<file path="config.mk">
export PLATFORM = asap7
export DESIGN_NAME = cnt_argmax
export DESIGN_NICKNAME = d
export VERILOG_FILES = /design/src/rtl/cnt_argmax.sv
export SDC_FILE = /design/constraint.sdc
export NUM_CORES = 1
export LEC_CHECK = 0
export ABC_AREA = 1
export BUFFER_PORTS_ARGS = -buffer_cell BUFx2_ASAP7_75t_R
export CORE_UTILIZATION = 35
export CORNER = BC
export CTS_BUF_LIST = BUFx4_ASAP7_75t_R BUFx8_ASAP7_75t_R BUFx16f_ASAP7_75t_R
export DETAILED_ROUTE_END_ITERATION = 16
export PLACE_DENSITY = 0.6
export SYNTH_ARGS = -nofsm -noshare
export SYNTH_HDL_FRONTEND = slang
export SYNTH_SLANG_ARGS = --single-unit
</file>
<file path="constraint.sdc">
# times in ps, capacitances in fF
create_clock -name clk -period 460 [get_ports clk]
set_input_delay 23 -clock clk [delete_from_list [all_inputs] [get_ports clk]]
set_output_delay 23 -clock clk [all_outputs]
set_load 1 [all_outputs]
</file>
<file path="src/rtl/cnt_argmax.sv">
// rtl/cnt_argmax.sv - snapshot count bus, serially scan for the largest entry, flag low confidence
module cnt_argmax #(
    parameter int MODN = 30,
    parameter int ADDW = 14,
    parameter int IDXW = 5
) (
    input  logic                 clk,
    input  logic                 rst_n,
    input  logic [MODN*ADDW-1:0] cnt_bus,
    input  logic                 start,
    input  logic [ADDW-1:0]      min_cnt,
    output logic                 busy,
    output logic                 result_valid,
    output logic [IDXW-1:0]      result_idx,
    output logic [ADDW-1:0]      result_max,
    output logic                 result_low
);

    localparam int PW = $clog2(MODN);

    typedef enum logic {
        IDLE,
        SCAN
    } state_t;

    state_t          state;
    logic [ADDW-1:0] snap [0:MODN-1];
    logic [PW-1:0]   ptr;
    logic [ADDW-1:0] best_val;
    logic [IDXW-1:0] best_idx;
    logic [ADDW-1:0] floor_cnt;

    logic [ADDW-1:0] cur_val;
    logic [ADDW-1:0] nxt_val;
    logic [IDXW-1:0] nxt_idx;

    // Strict compare keeps the earliest index on ties.
    always_comb begin
        cur_val = snap[ptr];
        nxt_val = best_val;
        nxt_idx = best_idx;
        if (cur_val > best_val) begin
            nxt_val = cur_val;
            nxt_idx = IDXW'(ptr);
        end
    end

    always_ff @(posedge clk) begin
        if (!rst_n) begin
            state        <= IDLE;
            busy         <= 1'b0;
            result_valid <= 1'b0;
            result_idx   <= '0;
            result_max   <= '0;
            result_low   <= 1'b0;
            ptr          <= '0;
            best_val     <= '0;
            best_idx     <= '0;
            floor_cnt    <= '0;
            for (int i = 0; i < MODN; i++) begin
                snap[i] <= '0;
            end
        end else begin
            result_valid <= 1'b0;
            case (state)
                IDLE: begin
                    if (start) begin
                        for (int i = 0; i < MODN; i++) begin
                            snap[i] <= cnt_bus[i*ADDW +: ADDW];
                        end
                        floor_cnt <= min_cnt;
                        best_val  <= cnt_bus[ADDW-1:0];
                        best_idx  <= '0;
                        ptr       <= PW'(1);
                        busy      <= 1'b1;
                        state     <= SCAN;
                    end
                end
                SCAN: begin
                    best_val <= nxt_val;
                    best_idx <= nxt_idx;
                    ptr      <= ptr + PW'(1);
                    // Last entry: publish the result including this final comparison.
                    if (ptr == PW'(MODN - 1)) begin
                        result_idx   <= nxt_idx;
                        result_max   <= nxt_val;
                        result_low   <= (nxt_val < floor_cnt);
                        result_valid <= 1'b1;
                        busy         <= 1'b0;
                        ptr          <= '0;
                        state        <= IDLE;
                    end
                end
                default: state <= IDLE;
            endcase
        end
    end

endmodule

</file>
==> results of run 1 <==
## registers in the layout, indices dropped and copies added (netlist names), named ones only
| name | flops |
|---|---|
| best_val | 14 |
| snap | 420 |
| result_idx | 5 |
| result_low | 1 |
| floor_cnt | 14 |
| best_idx | 5 |
| result_max | 14 |
| ptr | 5 |
| busy | 1 |
| state | 1 |
| result_valid | 1 |
## worst max-delay path, stage by stage (launching register included)
cell,delay (ps)
DFFHQNx3,61
BUFx4f,24
BUFx6f,19
NAND2x1,20
NAND2x1,9
OAI21x1,11
NOR2x1,10
NAND2x1,17
NAND2x1,16
NAND2x2,13
XOR2x2,26
NOR2x1,14
NAND3x1,17
NOR2x1,16
AOI21x1,21
BUFx6f,20
BUFx3,14
NAND2x1,7
AOI21x1,9
NOR2x1,12
NAND2x1,16
NOR2x1,12
NAND2x1,12
AOI21x1,8
OAI21x1,9
## area by class of cell
cell class | instances | share of cell area
Inverter | 621 | 0.0490
Multi-Input combinational cell | 1788 | 0.352
Sequential cell | 486 | 0.254
Clock buffer | 35 | 0.0188
Clock inverter | 15 | 0.00446
Tap cell | 306 | 0.0160
Timing Repair Buffer | 2261 | 0.306
## cells in the mapped netlist, types with 34 or more instances
cell type / number / share of area
OA21x2: 49 / 0.013
NAND3x1: 47 / 0.020
BUFx3: 44 / 0.010
INVx1: 617 / 0.071
OAI21x1: 230 / 0.070
AO22x1: 457 / 0.16
AOI21x1: 182 / 0.055
DFFHQNx1: 486 / 0.37
BUFx2: 142 / 0.027
AO21x1: 54 / 0.012
AND3x1: 34 / 0.0078
NOR2x1: 326 / 0.075
AND2x2: 40 / 0.0091
NAND2x1: 312 / 0.071
## repair_timing
item / 4_1_cts / 5_1_grt
endpoints found under the hold margin: 460 / 460
setup buffers: 0 / 22
endpoints found under the setup margin: 0 / 23
hold buffers: 762 / 919
resized for setup: 0 / 46
## worst max path at each step
| stage | end | slack (ps) | depth (start not counted) |
|---|---|---|---|
| 4_1_cts | result_low$_SDFFE_PN0P_ | 2 | 24 |
| 2_1_floorplan | result_low$_SDFFE_PN0P_ | 65 | 24 |
| 5_1_grt | result_low$_SDFFE_PN0P_ | -10 | 24 |
| 3_3_place_gp | result_low$_SDFFE_PN0P_ | 16 | 22 |
| 3_5_place_dp | result_low$_SDFFE_PN0P_ | 10 | 22 |
| 6_report | result_low$_SDFFE_PN0P_ | 5 | 24 |
## power by group
| group | internal, W | total (W) | switching, W |
|---|---|---|---|
| combinational | 0.000648 | 0.00131 | 0.000657 |
| clock | 0.000682 | 0.00134 | 0.000658 |
| sequential | 0.00171 | 0.00179 | 0.0000736 |
| total | 0.00304 | 0.00443 | 0.00139 |
## per-layer routing
metal  up-vias  wire length, microns  track usage
M2       19800                  5130        0.276
M1       14300                     -            -
M7           -                     8            0
M5           6                   510       0.0206
M6           4                     0            0
M4         405                  1230       0.0296
M3        2218                  6850        0.230
## metrics by stage
stage	hold slack, ps	cell area, sq um
5_1_grt	-18.4	559
2_1_floorplan	27.4	383
4_1_cts	-50.5	487
3_3_place_gp	39.0	419
3_5_place_dp	39.1	419
6_report	-13.7	559
## kinds of logic after synthesis
logic type,share of synthesized area
AO/OA/AOI/OAI,0.320
flip-flops,0.370
AND/OR/NAND/NOR,0.188
buffers and inverters,0.118
XOR/XNOR,0.00297
==> impl_metrics.csv, run 1 <==
group,metric,value,unit
worst_hold_path,whs_path_depth,5,
routing,viasPerCell,6.66,
synthesis,synth_area_per_cell,0.123,sq um
placement,place_ws,10.4,ps
synthesis,synth_ff_type,"DFFHQNx1",
synthesis,syn-num-nets,3548,
grt,track_usage,0.114,
synthesis,synth_cells,3111,
synthesis,async_reset_ff_frac,0,
synthesis,ys_warn_count,3,
routing,num_vias,36700,
synthesis,ys_ff_latch,486,
final_layout,areaGrowthSynthToFinish,46.0,%
routing,drc,0,
worst_hold_path,hold_start,"cnt_bus[178]",
clocking,root_buffer,"BUFx8",
timing,fmaxAchievable,2200,MHz
critical_path,rr_endpoint,"result_low$_SDFFE_PN0P_",
critical_path,r2r_slack,5,ps
timing,timing.final.hold_violations,241,
critical_path,crit_path_end_kind,"flop",
timing,fin_setup_tns,0,ps
timing,maxSlewHeadroom,0.337,
outcome,status,"finished, violations left",
floorplanning,ioPinCount,459,
floorplanning,fp.dieArea,1230,sq um
final_layout,fin_cells,5512,
timing,rsz0062_at_grt,"yes",
final_layout,seqCellArea,142,sq um
floorplanning,die-height,35.1,microns
timing,final.period_utilization,0.989,
job,drv_cap,0,
critical_path,required,529,ps
routing,finalWirelength,13700,microns
timing,fin_skew,12.5,ps
timing,setup_ws,4.99,ps
timing,worst_pin_slew,212,ps
grt,grt.overflow.total,0,
floorplanning,rows,122,
final_layout,final_util,0.514,
timing,layout_min_cycle_time,455,ps
clocking,cts.sinks,486,
outcome,violations,"hold timing",
final_layout,layout_common_cells,"BUFx2 (2139), INVx1 (614), DFFHQNx1 (482)",
critical_path,startpoint_type,"flop",
critical_path,worst_r2r_path_depth,24,
power,p_leak,337,nW
floorplanning,start_util,0.352,
clocking,clk_path_buf_depth,3,
clocking,numCtsBuffers,27,
worst_hold_path,hold_class,"input pin to flop",
floorplanning,core_area,1090,sq um
routing,drtIter0Drc,627,
grt,grt_pass1_vias,28900,
worst_hold_path,min_to,"snap[12][10]$_SDFFCE_PN0P_",
placement,io_buffers,458,
clocking,clkTransAtPathRegs,23,ps
routing,final_antenna_net_count,0,
power,p_total,0.00443,W
synthesis,synthesis.area,383,sq um
timing,whs,-13.7,ps
timing,finalSetupViolations,0,
routing,routedWlPerCell,2.49,microns
timing,slew_viol_final,0,
synthesis,ys_types,32,
routing,dr.pass1.iters,6,
synthesis,synth_seq_area_share,0.370,
clocking,clk_latency,85,ps
final_layout,finalNetCount,5622,
clocking,cts_htree_levels,1,
final_layout,mostFrequentLayoutCell,"BUFx2",
critical_path,arrival,524,ps
final_layout,fillers,5191,
power,powerDensity,7940,nW/um^2
clocking,tritoncts,"built",
grt,grt_first_pass_wirelength,17300,microns
placement,dpl.cell_count,3755,
final_layout,multi_input_area,197,sq um
final_layout,drive_gt1_frac,0.470,
critical_path,crit_type,"flop to flop",
power,ir_drop,4220,uV
final_layout,n_antenna_cell,0,
floorplanning,die_w,35.1,microns
critical_path,worstPathMaxFanout,28,
grt,grt_max_degree,163,
placement,gp_congestion,0.573,
placement,dp.final_hpwl,8930,microns
Note: power is estimated with default switching activity, not from simulation.
==> run 2, diff against run 1 <==
--- a/config.mk
+++ b/config.mk
@@ -6,6 +6,7 @@
 export NUM_CORES = 1
 export LEC_CHECK = 0
 export ABC_AREA = 1
+export ABC_CLOCK_PERIOD_IN_PS = 560
 export BUFFER_PORTS_ARGS = -buffer_cell BUFx2_ASAP7_75t_R
 export CORE_UTILIZATION = 35
 export CORNER = BC
==> constraint.sdc (replaced) <==
# times in ps, capacitances in fF
create_clock -name clk -period 560 [get_ports clk]
set_input_delay 28 -clock clk [delete_from_list [all_inputs] [get_ports clk]]
set_output_delay 28 -clock clk [all_outputs]
set_load 1 [all_outputs]
==> run 2 against run 1 <==
Compared with the run above:
- the run now ends clean
- final area fell by 2.1%
- clock-buffer cell count increased by 5
- die area stayed put
- core utilization decreased by 1.1 points
- clock power is 19% lower
- clock skew is 1.9 ps higher
- non-clock buffer count is 86 lower
- flip-flop and latch count stayed put
==> impl_metrics.csv, run 2 (synthesis results as in run 1) <==
group,metric,value,unit
routing,drc,0,
clocking,cts_resized,0,
final_layout,finalNetCount,5536,
power,ir_drop,3210,uV
floorplanning,die-height,35.1,microns
timing,maxSlewHeadroom,0.196,
clocking,tritoncts,"built",
routing,dr.pass1.iters,4,
critical_path,crit_path_end_kind,"flop",
clocking,postCtsSetupBuffers,0,
timing,layout_min_cycle_time,532,ps
final_layout,drive_gt1_frac,0.458,
grt,grt_pass1_vias,28800,
outcome,status,"finished, final reports clean",
timing,final.period_utilization,0.950,
floorplanning,ioPinCount,459,
timing,rsz0062_at_grt,"no",
grt,grt_first_pass_wirelength,17100,microns
critical_path,startpoint_type,"flop",
timing,finalSetupViolations,0,
placement,dp.final_hpwl,8760,microns
final_layout,fillers,5202,
clocking,numCtsBuffers,27,
routing,finalWirelength,13300,microns
routing,viasPerCell,6.67,
routing,routedWlPerCell,2.46,microns
clocking,clk_path_buf_depth,3,
critical_path,required,627,ps
timing,timing.final.hold_violations,0,
routing,final_antenna_net_count,0,
placement,gp_congestion,0.588,
clocking,cts_htree_levels,1,
clocking,cts.sinks,486,
critical_path,worstPathMaxFanout,55,
routing,num_vias,36200,
final_layout,layout_common_cells,"BUFx2 (2119), INVx1 (616), DFFHQNx1 (482)",
final_layout,largest_reg_flops,420,
final_layout,n_antenna_cell,0,
power,powerDensity,6500,nW/um^2
timing,slew_viol_final,0,
floorplanning,die_w,35.1,microns
timing,fin_skew,14.3,ps
floorplanning,start_util,0.352,
final_layout,seqCellArea,142,sq um
power,p_total,0.00356,W
grt,track_usage,0.113,
timing,fmaxAchievable,1880,MHz
placement,io_buffers,458,
timing,fin_setup_tns,0,ps
critical_path,crit_type,"flop to flop",
timing,worst_pin_slew,257,ps
final_layout,largest_register,"snap",
clocking,hold_buffers,756,
final_layout,multi_input_area,196,sq um
power,p_leak,324,nW
floorplanning,core_area,1090,sq um
critical_path,arrival,600,ps
grt,grt_max_degree,132,
clocking,clk_latency,83,ps
final_layout,areaGrowthSynthToFinish,43.0,%
job,drv_cap,0,
worst_hold_path,hold_class,"input pin to flop",
grt,grt.overflow.total,0,
routing,drtIter0Drc,545,
floorplanning,rows,122,
clocking,root_buffer,"BUFx8",
final_layout,mostFrequentLayoutCell,"BUFx2",
floorplanning,fp.dieArea,1230,sq um
clocking,clkTransAtPathRegs,17,ps
-- run 2: changes by cell type in the layout (fill, tap and decap cells not counted), moves of 4 or more --
cell and delta:
BUFx3 -42, NAND2x1 +11, BUFx8 +4, NAND2x2 -11
INVx2 -4, BUFx6f -11, BUFx2 -20
-- run 2: area by class of cell --
| type | instances | area share |
|---|---|---|
| tap | 306 | 0.0163 |
| sequential | 486 | 0.259 |
| inverter | 621 | 0.0499 |
| timing repair buffer | 2175 | 0.294 |
| clock buffer | 40 | 0.0204 |
| clock inverter | 9 | 0.00261 |
| multi-input combinational | 1788 | 0.358 |
-- run 2: worst paths after layout --
| path | start | endpoint | slack [ps] | cells past startpoint |
|---|---|---|---|---|
| max | flop | result_low$_SDFFE_PN0P_ | 28 | 23 |
| min | cnt_bus[107] | snap[7][9]$_SDFFCE_PN0P_ | 2 | 5 |
| max reg2reg | flop | result_low$_SDFFE_PN0P_ | 28 | 23 |
| min reg2reg | result_max[0]$_SDFFE_PN0P_ | result_max[0]$_SDFFE_PN0P_ | 43 | 2 |
-- run 2: critical path, cell delays in order, from the launching register on --
cell      delay [ps]
DFFHQNx3          71
BUFx6f            31
NOR2x1            24
OAI21x1           18
NAND2x1           16
NOR2x1            11
AOI21x1           12
NAND2x1           21
NAND2x1           26
NOR2x1            14
AOI21x1           13
AOI21x1           10
OAI21x1           17
INVx1             11
AOI21x1           50
BUFx6f            31
NOR2x1            16
OAI21x1           14
NAND2x1            9
NAND2x1           10
NOR2x1             9
NAND2x1           11
AOI21x1            9
OAI21x1            9
-- run 2: per-layer routing --
metal	routed length [microns]	share of wire	global-route usage	vias up
M7	0	0	0	-
M6	0	0	0	0
M5	458	0.034	0.0203	2
M4	1210	0.091	0.0271	395
M3	6600	0.49	0.227	2247
M2	5080	0.38	0.274	19500
M1	-	-	-	14100
-- run 2: through the flow --
step | hold slack (ps) | util | instance area (sq um) | setup slack [ps] | std cells
after detailed placement | 43.1 | 0.381 | 414 | 43.4 | 3715
final | 2.00 | 0.504 | 547 | 27.8 | 5425
after global routing | -2.01 | 0.504 | 547 | 13.3 | 5425
after CTS | -42.1 | 0.443 | 481 | 43.5 | 4520
after global placement | 42.9 | 0.381 | 414 | 48.5 | 3715
after floorplan | 32.4 | - | 383 | 165 | 3111
-- run 2: power by group --
part	total (W)	switching (W)	internal, W
logic	0.00100	0.000521	0.000481
registers	0.00147	0.0000588	0.00141
clock network	0.00109	0.000513	0.000574
total	0.00356	0.00109	0.00246
==> run 3, diff against run 2 <==
--- a/config.mk
+++ b/config.mk
@@ -12,6 +12,7 @@
 export CORNER = BC
 export CTS_BUF_LIST = BUFx4_ASAP7_75t_R BUFx8_ASAP7_75t_R BUFx16f_ASAP7_75t_R
 export DETAILED_ROUTE_END_ITERATION = 16
+export GPL_TIMING_DRIVEN = 0
 export PLACE_DENSITY = 0.6
 export SYNTH_ARGS = -nofsm -noshare
 export SYNTH_HDL_FRONTEND = slang
==> run 3 against run 2 <==
Compared with the run above:
- non-clock buffer count increased by 208
- final cell count increased by 3.8%
- combinational power increased by 8%
- critical path type unchanged
- largest cell class unchanged
- largest power group unchanged
==> impl_metrics.csv, run 3 (synthesis results as in run 1) <==
group,metric,value,unit
outcome,status,"finished, final reports clean",
critical_path,worstPathMaxFanout,10,
timing,fin_setup_tns,0,ps
timing,maxSlewHeadroom,0.700,
final_layout,n_antenna_cell,0,
grt,grt_first_pass_wirelength,20000,microns
critical_path,crit_type,"flop to flop",
final_layout,largest_register,"snap",
clocking,cts.sinks,486,
critical_path,required,628,ps
timing,finalSetupViolations,0,
critical_path,crit_path_end_kind,"flop",
clocking,numCtsBuffers,26,
final_layout,areaGrowthSynthToFinish,46.6,%
clocking,clkTransAtPathRegs,16,ps
power,comb_power_share,0.302,
placement,io_buffers,458,
power,p_leak,334,nW
power,switchingPower,0.00114,W
floorplanning,start_util,0.352,
floorplanning,die_w,35.1,microns
routing,drc,0,
final_layout,finalNetCount,5743,
clocking,clk_path_buf_depth,3,
floorplanning,core_area,1090,sq um
timing,worst_pin_slew,96.0,ps
grt,track_usage,0.139,
timing,fmaxAchievable,2120,MHz
critical_path,startpoint_type,"flop",
timing,slew_viol_final,0,
routing,viasPerCell,7.00,
grt,grt_max_degree,26,
final_layout,mostFrequentLayoutCell,"BUFx2",
placement,dp.final_hpwl,11300,microns
clocking,postCtsSetupBuffers,0,
floorplanning,rows,122,
final_layout,layout_common_cells,"BUFx2 (2309), INVx1 (617), DFFHQNx1 (486)",
routing,finalWirelength,16300,microns
critical_path,arrival,540,ps
routing,routedWlPerCell,2.89,microns
floorplanning,ioPinCount,459,
clocking,cts_resized,0,
final_layout,largest_reg_flops,420,
routing,dr.pass1.iters,4,
grt,grt_pass1_vias,30200,
placement,placed_area,425,sq um
clocking,root_buffer,"BUFx8",
timing,layout_min_cycle_time,472,ps
power,powerDensity,6370,nW/um^2
final_layout,postLayoutCellArea,561,sq um
floorplanning,fp.dieArea,1230,sq um
power,seqPwrFrac,0.411,
timing,rsz0062_at_grt,"no",
final_layout,drive_gt1_frac,0.477,
power,p_sw_frac,0.320,
floorplanning,die-height,35.1,microns
job,drv_cap,0,
routing,drtIter0Drc,536,
power,ir_drop,3240,uV
placement,gp_congestion,0.637,
clocking,tritoncts,"built",
timing,timing.final.hold_violations,0,
clocking,cts_htree_levels,1,
power,clkPwrFrac,0.287,
routing,final_antenna_net_count,0,
clocking,hold_buffers,786,
worst_hold_path,hold_class,"input pin to flop",
routing,num_vias,39400,
clocking,clk_latency,81,ps
timing,fin_skew,11.4,ps
timing,final.period_utilization,0.842,
grt,grt.overflow.total,0,
power,p_int,0.00243,W
## run 3: changes by cell type in the layout (fill, tap and decap cells not counted), sizes merged
cell,before,now
INV,628,631
BUF,2215,2417
## run 3: worst paths after layout
| check | startpoint | end | slack, ps | cells past startpoint |
|---|---|---|---|---|
| hold reg to reg | result_max[3]$_SDFFE_PN0P_ | result_max[3]$_SDFFE_PN0P_ | 43 | 2 |
| setup reg to reg | flop | result_low$_SDFFE_PN0P_ | 88 | 24 |
| setup / recovery | flop | result_low$_SDFFE_PN0P_ | 88 | 24 |
| hold / removal | cnt_bus[1] | snap[0][1]$_SDFFCE_PN0P_ | 3 | 5 |
## run 3: final cells by class
type	instances	area, sq um
Sequential cell	486	142
Tap cell	306	8.92
Clock inverter	12	1.47
Fill cell	5507	526
Multi-Input combinational cell	1788	196
Timing Repair Buffer	2167	158
Clock buffer	34	9.89
Buffer	216	18.0
Inverter	621	27.2
## run 3: power by group through the flow
stage | Sequential (W) | Combinational (W) | Clock [W]
floorplan | 0.00150 | 0.000597 | 0
CTS | 0.00147 | 0.000910 | 0.00102
detailed placement | 0.00151 | 0.000784 | 0
finish | 0.00147 | 0.00108 | 0.00102
global placement | 0.00151 | 0.000782 | 0
global route | 0.00147 | 0.00111 | 0.00105
## run 3: critical path: stages, from the launching register on
cell and delay [ps]:
DFFHQNx1 54, INVx3 18, BUFx3 24, BUFx2 38, AOI21x1 13, NOR2x1 13, NOR2x1 14, NOR2x1 25
INVx1 21, NAND3x1 15, NAND2x1 10, NAND2x1 11, NOR2x1 9, NAND2x1 14, NOR2x1 19, INVx1 12
OAI21x1 12, BUFx6f 20, NAND2x1 13, NAND2x1 18, XOR2x2 29, NOR2x1 12, NAND3x1 13, AOI21x1 9
OAI21x1 9
## run 3: metal layers
metal	up-vias	wire, microns	global-route usage
M4	475	1820	0.0421
M2	21300	5820	0.321
M7	-	0	0
M6	0	1	0
M5	4	631	0.0260
M1	14500	-	-
M3	3123	8010	0.284
## run 3: stage by stage
| stage | hold slack (ps) | worst slack [ps] | util | cells | power (W) |
|---|---|---|---|---|---|
| floorplan | 32.4 | 165 | - | 3111 | 0.00209 |
| global placement | 42.9 | 99.7 | 0.391 | 3875 | 0.00229 |
| detailed placement | 43.0 | 98.6 | 0.391 | 3875 | 0.00229 |
| CTS | -40.4 | 97.9 | 0.454 | 4707 | 0.00339 |
| global route | -1.26 | 76.6 | 0.516 | 5630 | 0.00364 |
| finish | 2.69 | 88.3 | 0.516 | 5630 | 0.00357 |
